File: src/rtl/led_racer_pkg.sv
// led_racer_pkg: screen codes, pixel type and player colour table shared by the frame engine
package led_racer_pkg;
  typedef enum logic [1:0] {MENU = 2'd0, COUNTDOWN = 2'd1, RACE = 2'd2, WIN = 2'd3} screen_t;
  typedef struct packed {
    logic [7:0] g;
    logic [7:0] r;
    logic [7:0] b;
  } rgb_t;
  localparam rgb_t COLOR [8] = '{
    '{8'h30, 8'h00, 8'h00},
    '{8'h00, 8'h30, 8'h00},
    '{8'h00, 8'h00, 8'h30},
    '{8'h30, 8'h30, 8'h00},
    '{8'h30, 8'h00, 8'h30},
    '{8'h00, 8'h30, 8'h30},
    '{8'h18, 8'h30, 8'h00},
    '{8'h10, 8'h30, 8'h18}
  };
  localparam rgb_t WHITE = '{8'h10, 8'h10, 8'h10};
endpackage

File: src/rtl/pixel_colorizer.sv
// pixel_colorizer: colour of one LED from a frame snapshot, screen and blink phase
module pixel_colorizer
  import led_racer_pkg::*;
#(
  parameter int MAX_POS     = 16,
  parameter int NUM_PLAYERS = 4
) (
  input  logic [NUM_PLAYERS*$clog2(MAX_POS)-1:0] i_pos,
  input  logic [NUM_PLAYERS-1:0]                 i_ready,
  input  logic [2:0]                             i_countdown,
  input  logic [1:0]                             i_screen,
  input  logic [$clog2(MAX_POS)-1:0]             i_idx,
  input  logic                                   i_blink_phase,
  output logic [23:0]                            o_rgb
);
  localparam int PW = $clog2(MAX_POS);
  localparam logic [PW-1:0] LAST = PW'(MAX_POS - 1);
  rgb_t w_menu, w_race, w_win;
  // descending scan so the lowest matching player is written last and wins
  always_comb begin
    w_menu = '0;
    w_race = '0;
    w_win  = '0;
    for (int k = NUM_PLAYERS - 1; k >= 0; k--) begin
      if (i_ready[k] && 32'(i_idx) == k) w_menu = COLOR[k];
      if (i_ready[k] && i_pos[k*PW +: PW] == i_idx) w_race = COLOR[k];
      if (i_pos[k*PW +: PW] == LAST) w_win = i_ready[k] ? COLOR[k] : '0;
    end
    o_rgb = i_screen == MENU      ? w_menu :
            i_screen == COUNTDOWN ? ((32'(i_idx) < 32'(i_countdown)) ? WHITE : '0) :
            i_screen == RACE      ? w_race :
            i_blink_phase         ? w_win  : '0;
  end
endmodule

File: src/rtl/display_frame_engine.sv
// display_frame_engine: merges activity into frame requests, snapshots game state and
// streams one registered RGB pixel per LED over valid/ready, with a self-timed WIN blink
module display_frame_engine
  import led_racer_pkg::*;
#(
  parameter int MAX_POS      = 16,
  parameter int NUM_PLAYERS  = 4,
  parameter int BLINK_CYCLES = 6_000_000
) (
  input  logic                                   clk,
  input  logic                                   reset,
  input  logic [NUM_PLAYERS-1:0]                 player_ready,
  input  logic [NUM_PLAYERS*$clog2(MAX_POS)-1:0] player_pos,
  input  logic [NUM_PLAYERS-1:0]                 player_activity,
  input  logic                                   menu_activity,
  input  logic                                   is_in_menu,
  input  logic [2:0]                             countdown,
  output logic [1:0]                             current_screen,
  output logic                                   pix_valid,
  input  logic                                   pix_ready,
  output logic [$clog2(MAX_POS)-1:0]             pix_index,
  output logic [7:0]                             pix_g,
  output logic [7:0]                             pix_r,
  output logic [7:0]                             pix_b,
  output logic                                   frame_done,
  output logic                                   busy
);
  localparam int PW = $clog2(MAX_POS);
  localparam int BW = $clog2(BLINK_CYCLES);
  localparam logic [PW-1:0] LAST = PW'(MAX_POS - 1);
  localparam logic [BW-1:0] B_LAST = BW'(BLINK_CYCLES - 1);
  localparam logic [1:0] S_IDLE = 2'd0, S_SNAP = 2'd1, S_STREAM = 2'd2, S_DONE = 2'd3;
  logic [1:0] r_state;
  logic r_pending, r_phase, r_snap_phase;
  logic [BW-1:0] r_cnt;
  logic [NUM_PLAYERS*PW-1:0] r_pos;
  logic [NUM_PLAYERS-1:0] r_ready;
  logic [2:0] r_cd;
  screen_t r_screen, w_screen;
  logic [PW-1:0] r_idx, w_cidx;
  rgb_t r_pix, w_rgb;
  logic w_any_win, w_toggle, w_snap, w_req;
  always_comb begin
    w_any_win = 1'b0;
    for (int k = 0; k < NUM_PLAYERS; k++) w_any_win |= player_pos[k*PW +: PW] == LAST;
  end
  assign w_screen = is_in_menu ? MENU : countdown != 3'd0 ? COUNTDOWN : w_any_win ? WIN : RACE;
  assign w_snap   = r_state == S_SNAP;
  assign w_toggle = r_screen == WIN && r_cnt == B_LAST;
  assign w_req    = |player_activity | menu_activity | w_toggle;
  assign w_cidx   = w_snap ? '0 : r_idx + 1'b1;
  // during SNAP the colorizer sees the live inputs so pixel 0 is ready on the first STREAM cycle
  pixel_colorizer #(.MAX_POS(MAX_POS), .NUM_PLAYERS(NUM_PLAYERS)) u_colorizer (
    .i_pos        (w_snap ? player_pos : r_pos),
    .i_ready      (w_snap ? player_ready : r_ready),
    .i_countdown  (w_snap ? countdown : r_cd),
    .i_screen     (w_snap ? w_screen : r_screen),
    .i_idx        (w_cidx),
    .i_blink_phase(w_snap ? r_phase : r_snap_phase),
    .o_rgb        (w_rgb)
  );
  always_ff @(posedge clk) begin
    if (reset) begin
      r_state      <= S_IDLE;
      r_pending    <= 1'b1;
      r_phase      <= 1'b0;
      r_snap_phase <= 1'b0;
      r_cnt        <= '0;
      r_screen     <= MENU;
      r_idx        <= '0;
      r_pix        <= '0;
      r_pos        <= '0;
      r_ready      <= '0;
      r_cd         <= '0;
    end else begin
      r_pending <= w_req | (r_pending & ~w_snap);
      r_cnt     <= (r_screen != WIN || w_toggle) ? '0 : r_cnt + 1'b1;
      r_phase   <= r_screen == WIN && (r_phase ^ w_toggle);
      case (r_state)
        S_IDLE: if (r_pending) r_state <= S_SNAP;
        S_SNAP: begin
          r_state      <= S_STREAM;
          r_pos        <= player_pos;
          r_ready      <= player_ready;
          r_cd         <= countdown;
          r_screen     <= w_screen;
          r_snap_phase <= r_phase;
          r_idx        <= '0;
          r_pix        <= w_rgb;
        end
        S_STREAM: if (pix_ready) begin
          if (r_idx == LAST) r_state <= S_DONE;
          else begin
            r_idx <= r_idx + 1'b1;
            r_pix <= w_rgb;
          end
        end
        default: r_state <= S_IDLE;
      endcase
    end
  end
  assign pix_valid      = r_state == S_STREAM;
  assign frame_done     = r_state == S_DONE;
  assign busy           = r_state != S_IDLE;
  assign pix_index      = r_idx;
  assign {pix_g, pix_r, pix_b} = r_pix;
  assign current_screen = r_screen;
endmodule

File: config.mk
export PLATFORM = asap7
export DESIGN_NAME = display_frame_engine
export DESIGN_NICKNAME = d
export VERILOG_FILES = /design/src/rtl/led_racer_pkg.sv /design/src/rtl/pixel_colorizer.sv /design/src/rtl/display_frame_engine.sv
export SDC_FILE = /design/constraint.sdc
export NUM_CORES = 1
export LEC_CHECK = 0
export BUFFER_PORTS_ARGS = -buffer_cell BUFx2_ASAP7_75t_R
export CORE_MARGIN = 0.5
export CORE_UTILIZATION = 59
export CORNER = BC
export DETAILED_ROUTE_END_ITERATION = 10
export GPL_TIMING_DRIVEN = 0
export PLACE_DENSITY = 0.94
export SKIP_CTS_REPAIR_TIMING = 1
export SYNTH_ARGS = -nofsm -noshare
export SYNTH_HDL_FRONTEND = slang
export SYNTH_HIERARCHICAL = 1
export SYNTH_MINIMUM_KEEP_SIZE = 0
export SYNTH_SLANG_ARGS = --single-unit
File: constraint.sdc
# times in ps, capacitances in fF
create_clock -name clk -period 350 [get_ports clk]
set_input_delay 52.5 -clock clk [delete_from_list [all_inputs] [get_ports clk]]
set_output_delay 52.5 -clock clk [all_outputs]
set_load 2 [all_outputs]
==> flow_metrics.py, run 1 <==
metrics = {
    "floorplan": {
        "ioPinCount": 65,
        "die_area_um2": 128,
        "core_um2": 105,
        "die_y_um": 11.3,
        "start_util": 0.598,
        "die_width_um": 11.3,
        "row_count": 38,
    },
    "power": {
        "peakVddDrop_v": 0.00651,
        "swShare": 0.329,
        "comb_power_share": 0.398,
        "p_sw_uw": 367,
        "clockPowerShare": 0.202,
        "p_seq_frac": 0.400,
        "power_density_nw_per_um2": 15400,
        "p_int_uw": 749,
        "leakage_uw": 0.0489,
    },
    "grt": {
        "grt.total_usage": 0.116,
        "grt_pass1_vias": 4208,
        "grt_max_degree": 16,
        "grt_pass1_wl_mm": 1.89,
        "globalRoute.totalOverflow": 0,
    },
    "worst_hold_path": {
        "min_from": "reset",
        "hp-class": "in -> reg",
    },
    "drt": {
        "wirelength_m2_um": 435,
        "wl_m3_um": 548,
        "drc": 0,
        "routed_via_density": 6.83,
        "dr_total_vias": 4612,
        "avgRoutedWirePerCell_um": 1.69,
        "drt-total-wl_mm": 1.14,
        "drt_pass1_iterations": 4,
        "drt-initial-drc-count": 103,
        "ant_nets": 0,
        "wl_m4_um": 126,
    },
    "yosys": {
        "synth_warnings": 33,
        "ys_ff_latch": 81,
        "syn_inst": 503,
        "synth_area_um2": 62.9,
        "synthArstFlopShare": 0,
        "yosysSeqAreaShare": 0.376,
        "yosysTopAreaCell": "DFFHQNx1",
        "synth_ff_type": "DFFHQNx1",
        "syn_avg_cell_area_um2": 0.125,
        "synth.top_cell.area_share": 0.376,
        "synth_area_leaders": "DFFHQNx1, OR3x1, AND2x2, OA211x2, BUFx2",
        "synth_cell_types": 39,
    },
    "timing": {
        "fin_worst_skew_ps": 4.02,
        "fmax_mhz": 2980,
        "slew-limit-headroom": 0.864,
        "post-route-period-util": 0.960,
        "fin_tns_setup_ps": 0,
        "hold_viol": 0,
        "slew_viol_final": 0,
        "setup_violations": 0,
        "tightest_slew_ps": 43.6,
        "period_minus_slack_ps": 336,
        "rsz0062_at_grt": "false",
    },
    "setup_path": {
        "cp_max_fo": 10,
        "r2r-start": "r_state[0]",
        "crit_required_ps": 400,
        "endpoint_kind": "flop",
        "critPathKind": "reg -> reg",
        "cp.arrival_ps": 386,
        "start_kind": "flop",
        "r2r_slack_ps": 14,
        "startpoint": "r_state[0]",
    },
    "final_layout": {
        "layout.nets": 626,
        "antenna-diode-count": 0,
        "instances_no_fill": 675,
        "area_growth_pct": 15.3,
        "drive_above_1_share": 0.419,
    },
    "clocking": {
        "numClockSinks": 81,
        "cts_buffers": 9,
        "clock_path_buffers": 2,
        "clock_latency_ps": 50,
        "clk_pin_slew_ps": 33,
        "h-tree-depth": 3,
        "cts_tree": "done",
        "root_buffer": "BUFx2",
    },
    "place": {
        "dp_hpwl_um": 869,
        "place_inst": 659,
        "gp_congestion": 0.577,
        "io_buffers": 63,
    },
    "job": {
        "cap_viol_max_count": 0,
    },
    "outcome": {
        "status": "completed",
    },
}
[cell type report]
class	count	area, µm²
Multi-Input combinational cell	321	33.0
Sequential cell	81	23.6
Buffer	51	4.07
Inverter	49	2.16
Clock buffer	10	1.09
Clock inverter	6	0.962
Tap cell	76	2.22
Fill cell	520	32.7
Tie cell	18	0.787
Timing Repair Buffer	63	4.59
[power by group through the flow]
stage / Sequential, µW / Combinational [µW] / Clock, µW
5_1_grt: 448 / 463 / 237
6_report: 446 / 445 / 225
4_1_cts: 446 / 443 / 226
3_3_place_gp: 460 / 435 / 0
3_5_place_dp: 461 / 441 / 0
2_1_floorplan: 459 / 367 / 0
[cells in the final DEF (no fill, tap or decap), types with 6 or more instances in the layout]
cell	count
AO21x1	28
OR4x1	10
XNOR2x2	15
DFFHQNx1	81
OR3x1	39
OR5x1	10
AND4x1	9
BUFx3	6
AND2x2	38
AND5x1	7
AND3x1	25
NOR2x1	30
OAI21x1	9
TIELOx1	18
INVx1	48
BUFx2	113
NAND2x1	21
XOR2x2	9
OA211x2	26
OA21x2	8
OR2x2	10
[synthesized netlist by cell type (2+ instances only)]
cell type,number
DFFHQNx1,81
INVx1,49
BUFx2,41
OR3x1,39
AND2x2,38
NOR2x1,30
AO21x1,28
OA211x2,26
AND3x1,25
NAND2x1,21
XNOR2x2,15
OR2x2,10
OR4x1,10
OR5x1,10
AND4x1,9
OAI21x1,9
XOR2x2,9
OA21x2,8
AND5x1,7
BUFx3,6
AOI21x1,4
BUFx6f,3
NAND3x1,3
OR2x4,3
OR4x2,3
AND3x2,2
XOR2x1,2
[through the flow]
step	power, µW	utilization	setup slack (ps)	hold WS, ps	area, µm²
floorplan	826	-	26.9	34.8	63.6
global placement	895	0.669	11.0	35.9	70.5
detailed placement	902	0.669	6.01	36.7	70.5
CTS	1120	0.689	8.00	11.3	72.5
global route	1150	0.689	5.12	9.75	72.5
finish	1120	0.689	14.1	12.7	72.5
[kinds of logic (layout without fill, tap and decap cells)]
logic type,after synthesis,count (layout),share of synthesized area
simple gates,215,215,0.322
buf+inv,100,179,0.0987
flops,81,81,0.376
compound gates,79,79,0.134
xor+xnor,26,26,0.0668
fa+ha+maj,1,1,0.00209
other cells,1,18,0.000695
[sequential cells by signal (all words and copies together) (netlist names)]
register and flops:
pix_index 4, r_state 2, pix_g 8, r_phase 1, r_pending 1, r_cnt 23, pix_b 8, r_pos 16
r_cd 3, pix_r 8, current_screen 2, r_ready 4, r_snap_phase 1
[worst paths after layout]
path,to,depth (start not counted)
worst min-delay path,pix_index[3],2
worst max-delay path,pix_g[4],13
worst min register to register,r_cnt[20],1
worst max register to register,pix_g[4],13
[worst max-delay path, cell delays in order (launching register included)]
cell and delay, ps:
DFFHQNx1 38, BUFx2 21, INVx2 15, AND2x2 19, BUFx4f 20, BUFx3 26, NOR2x1 12, AO21x1 23
XOR2x1 20, OR5x1 42, AND5x1 24, OR4x2 33, OR2x2 17, OA211x2 21
[routing by layer]
metal	GRT usage	share of wire
M7	0	0
M2	0.271	0.38
M3	0.230	0.48
M6	0	0
M5	0.0332	0.025
M4	0.0328	0.11
Power figures use the tool's default switching activity.
==> run 2, diff against run 1 <==
CORE_UTILIZATION = 60   (was 59)
CTS_BUF_LIST = BUFx2_ASAP7_75t_R   (was unset)
PLACE_DENSITY = 0.95   (was 0.94)
==> run 2 against run 1 <==
Sequential power barely moved; routed wire length fell by 0.44%; largest cell class unchanged; hold slack improved by 4.2 ps; critical path depth did not move; cell area fell by 1.4%; clock skew barely moved; die area fell by 1.5%; clock power fell by 26%.
==> flow_metrics.py, run 2 (synthesis gave the netlist of run 1 again) <==
metrics = {
    "outcome": {
        "status": "completed",
    },
    "clocking": {
        "clock_path_buffers": 2,
        "numClockSinks": 81,
        "h-tree-depth": 3,
        "cts_buffers": 9,
        "clk_pin_slew_ps": 28,
        "cts_tree": "done",
        "clock_latency_ps": 48,
        "root_buffer": "BUFx2",
    },
    "grt": {
        "m4_usage": 0.0275,
        "grt.busiest_layer": "M2",
        "globalRoute.totalOverflow": 0,
        "grt_pass1_wl_mm": 1.82,
        "grt_max_degree": 13,
        "grt_pass1_vias": 4226,
        "grt.total_usage": 0.112,
        "use_m3": 0.228,
        "gr-usage-m2": 0.260,
    },
    "drt": {
        "drt_pass1_iterations": 3,
        "drt-total-wl_mm": 1.13,
        "drt-initial-drc-count": 113,
        "dr_total_vias": 4596,
        "avgRoutedWirePerCell_um": 1.68,
        "drc": 0,
        "ant_nets": 0,
        "routed_via_density": 6.83,
    },
    "setup_path": {
        "path_cells": "BUFx2 > INVx1 > AND2x2 > BUFx4f > BUFx3 > NOR2x1 > AO21x1 > XOR2x1 > OR5x1 > AND5x1 > OR4x2 > OR2x2 > OA211x2",
        "startpoint": "r_state[0]",
        "start_kind": "flop",
        "critPathKind": "reg -> reg",
        "cp_slowest_stage_delay_ps": 42,
        "r2r-start": "r_state[0]",
        "crit_required_ps": 398,
        "crit_family": "simple AND/OR/NAND/NOR gates",
        "cp_max_fo": 10,
        "rr_worst_depth": 13,
        "cp.arrival_ps": 387,
        "slowest_stage": "OR5x1",
        "cp_num_buf_inv": 4,
        "r2r_slack_ps": 10,
        "endpoint_kind": "flop",
        "reg2reg_to": "pix_g[4]",
    },
    "timing": {
        "period_minus_slack_ps": 340,
        "fmax_mhz": 2950,
        "slew-limit-headroom": 0.865,
        "tightest_slew_ps": 43.2,
        "slew_viol_final": 0,
        "post-route-period-util": 0.970,
        "setup_violations": 0,
        "rsz0062_at_grt": "false",
        "fin_tns_setup_ps": 0,
        "fin_worst_skew_ps": 4.02,
        "hold_viol": 0,
    },
    "final_layout": {
        "final_cell_mix": "BUFx2, DFFHQNx1, INVx1",
        "layout.nets": 626,
        "area_growth_pct": 13.7,
        "regMostFlops": "r_cnt",
        "instances_no_fill": 673,
        "final_common_cell": "BUFx2",
        "drive_above_1_share": 0.417,
        "antenna-diode-count": 0,
        "largest_register_ffs": 23,
        "reg_top3": "r_cnt: 23 flops, r_pos: 16 flops",
    },
    "floorplan": {
        "start_util": 0.620,
        "core_um2": 101,
        "row_count": 37,
        "die_width_um": 11.2,
        "ioPinCount": 65,
        "die_area_um2": 126,
        "die_y_um": 11.2,
    },
    "job": {
        "cap_viol_max_count": 0,
    },
    "power": {
        "p_int_uw": 709,
        "p_sw_uw": 347,
        "clockPowerShare": 0.158,
        "swShare": 0.329,
        "power_density_nw_per_um2": 14800,
        "p_seq_frac": 0.422,
        "comb_power_share": 0.420,
        "leakage_uw": 0.0483,
        "peakVddDrop_v": 0.00647,
    },
    "place": {
        "dp_hpwl_um": 878,
        "gp_congestion": 0.561,
        "place_inst": 657,
        "io_buffers": 63,
    },
    "worst_hold_path": {
        "min_from": "reset",
        "hp-class": "in -> reg",
        "min_to": "pix_index[3]",
        "whs_path_depth": 2,
    },
}
run 2: cell count changes in the layout (fill, tap and decap cells not counted):
cell and delta:
CKINVDCx5p33 -2, INVx5 -1, BUFx2 +2, INVx2 +3, BUFx24 -1, INVx1 +1, INVx3 -2
run 2: worst register-to-register path, delay by kind of cell (launching register included):
kind                      cells  stage delay [ps]
AOI/OAI and AO/OA             2               44
DFF                           1               37
xor gates and xnor gates      1               20
and+or+nand+nor               6              148
buffers and inverters         4               90
run 2: power by group through the flow:
stage	sequential [µW]	clock [µW]	combinational [µW]
floorplan	459	0	367
global placement	460	0	434
detailed placement	460	0	442
CTS	446	168	444
global route	448	176	462
finish	446	167	444
run 2: layout make-up:
cell class                      instances  area, µm²
Fill cell                             521       29.9
Timing Repair Buffer                   63       4.59
Clock inverter                          5      0.306
Clock buffer                           11      0.802
Inverter                               49       2.14
Tap cell                               74       2.16
Multi-Input combinational cell        321       33.0
Buffer                                 51       4.07
Tie cell                               18      0.787
Sequential cell                        81       23.6
run 2: per-layer routing:
metal	part of all wire	wire length, µm
M7	0	0
M2	0.38	427
M4	0.10	116
M6	0	0
M3	0.50	563
M5	0.024	27
run 2: worst max path at each step:
stage | end | slack [ps] | cells past startpoint
after global routing | pix_g[4] | 3 | 13
after global placement | pix_g[4] | 11 | 13
after floorplan | pix_g[4] | 27 | 13
final | pix_g[4] | 10 | 13
after detailed placement | pix_g[4] | 10 | 13
after CTS | pix_g[4] | 14 | 13
run 2: metrics by stage:
step	hold WS [ps]	area [µm²]	util	setup slack [ps]	total power [µW]
floorplan	34.8	63.6	-	26.9	826
global placement	35.6	70.4	0.694	10.9	894
detailed placement	35.9	70.4	0.694	10.0	902
CTS	15.5	71.5	0.705	13.6	1060
global route	13.9	71.5	0.705	2.53	1090
finish	16.9	71.5	0.705	10.5	1060
==> run 3, diff against run 2 <==
CTS_BUF_LIST = BUFx8_ASAP7_75t_R   (was BUFx2_ASAP7_75t_R)
==> run 3 against run 2 <==
Clock power grew 68%; worst setup slack gained 1.2 ps; flip-flop and latch count is the same; cell count is the same; maximum frequency grew 0.36%; critical path type unchanged; hold slack gained 9.3 ps; global-route usage grew 0.14 points; clock skew shrank 1.7 ps.
==> flow_metrics.py, run 3 (synthesis gave the netlist of run 1 again) <==
metrics = {
    "drt": {
        "routed_via_density": 6.84,
        "drt_pass1_iterations": 4,
        "drt-total-wl_mm": 1.14,
        "drt-initial-drc-count": 134,
        "drc": 0,
        "dr_total_vias": 4605,
        "avgRoutedWirePerCell_um": 1.70,
        "ant_nets": 0,
    },
    "final_layout": {
        "drive_above_1_share": 0.414,
        "multi_input_area_um2": 33.0,
        "largest_register_ffs": 23,
        "final_common_cell": "BUFx2",
        "antenna-diode-count": 0,
        "final_core_util": 0.717,
        "area_growth_pct": 15.6,
        "regArea_um2": 23.6,
        "layout.nets": 626,
        "instances_no_fill": 673,
        "final_cell_mix": "BUFx2, DFFHQNx1, INVx1",
        "reg_top3": "r_cnt: 23 flops, r_pos: 16 flops",
        "regMostFlops": "r_cnt",
        "fillers": 505,
    },
    "clocking": {
        "numClockSinks": 81,
        "h-tree-depth": 3,
        "clock_latency_ps": 41,
        "cts_buffers": 9,
        "clk_pin_slew_ps": 12,
        "clock_path_buffers": 2,
        "root_buffer": "BUFx8",
        "cts_tree": "done",
    },
    "setup_path": {
        "cp_slowest_stage_delay_ps": 42,
        "endpoint_kind": "flop",
        "critPathKind": "reg -> reg",
        "slowest_stage": "OR5x1",
        "cp.arrival_ps": 377,
        "cp_max_fo": 10,
        "start_kind": "flop",
        "path_cells": "BUFx2 > INVx1 > AND2x2 > BUFx4f > BUFx3 > NOR2x1 > AO21x1 > XOR2x1 > OR5x1 > AND5x1 > OR4x2 > OR2x2 > OA211x2",
        "crit_required_ps": 388,
    },
    "timing": {
        "fin_tns_setup_ps": 0,
        "slew-limit-headroom": 0.862,
        "hold_viol": 0,
        "whs_ps": 26.2,
        "slew_viol_final": 0,
        "period_minus_slack_ps": 338,
        "post-route-period-util": 0.967,
        "rsz0062_at_grt": "false",
        "tightest_slew_ps": 44.2,
        "fin_worst_skew_ps": 2.30,
        "setup_violations": 0,
        "fmax_mhz": 2960,
    },
    "worst_hold_path": {
        "hp-class": "in -> reg",
    },
    "floorplan": {
        "die_y_um": 11.2,
        "start_util": 0.620,
        "ioPinCount": 65,
        "row_count": 37,
        "die_width_um": 11.2,
        "die_area_um2": 126,
        "core_um2": 101,
    },
    "outcome": {
        "status": "completed",
    },
    "grt": {
        "grt_pass1_wl_mm": 1.84,
        "globalRoute.totalOverflow": 0,
        "grt.total_usage": 0.113,
        "grt_max_degree": 13,
        "grt_pass1_vias": 4213,
    },
    "place": {
        "io_buffers": 63,
        "gp_congestion": 0.561,
        "dp_hpwl_um": 878,
        "place_inst": 657,
    },
    "power": {
        "power_density_nw_per_um2": 16100,
        "leakage_uw": 0.0495,
        "peakVddDrop_v": 0.00700,
    },
    "job": {
        "cap_viol_max_count": 0,
    },
}
## run 3: cell types whose count changed in the layout (fill, tap and decap cells not counted), sizes merged
cell and delta:
INV -1, BUF +1
## run 3: per-stage QoR
step | cell area (µm²) | setup WS, ps | total power [µW]
floorplan | 63.6 | 26.9 | 826
global placement | 70.4 | 10.9 | 894
detailed placement | 70.4 | 10.0 | 902
CTS | 72.7 | 14.4 | 1170
global route | 72.7 | 5.20 | 1200
finish | 72.7 | 11.7 | 1170
## run 3: final timing paths
| kind | start | end | slack [ps] | cells after the start |
|---|---|---|---|---|
| min | reset | pix_index[3] | 26 | 2 |
| max | r_state[0] | pix_g[4] | 12 | 13 |
| max reg2reg | r_state[0] | pix_g[4] | 12 | 13 |
| min reg2reg | r_cnt[20] | r_cnt[20] | 36 | 1 |
## run 3: final cells by class
class                   instances  share of cell area
clock inverters                 4             0.00301
well taps                      74              0.0297
tie cells                      18              0.0108
plain buffers                  51              0.0559
multi-input cells             321               0.454
inverters                      49              0.0295
repair buffers                 63              0.0632
clock buffers                  12              0.0289
flip-flops and latches         81               0.325
## run 3: layer usage
metal / wire (µm) / vias to the layer above / global-route usage
M7: 0 / - / 0
M6: 0 / 0 / 0
M5: 28 / 0 / 0.0328
M4: 107 / 41 / 0.0230
M3: 574 / 277 / 0.230
M2: 432 / 2433 / 0.265
M1: - / 1854 / -
## run 3: report_power, final
group	switching (µW)	internal, µW
clock network	123	158
logic	212	232
registers	15.7	433
## run 3: critical path, delay by kind of cell, from the launching register on
family / cells / cell delay [ps]
AND/OR/NAND/NOR: 6 / 146
buffers and inverters: 4 / 88
AO/OA/AOI/OAI: 2 / 44
flip-flops: 1 / 34
XOR/XNOR: 1 / 20
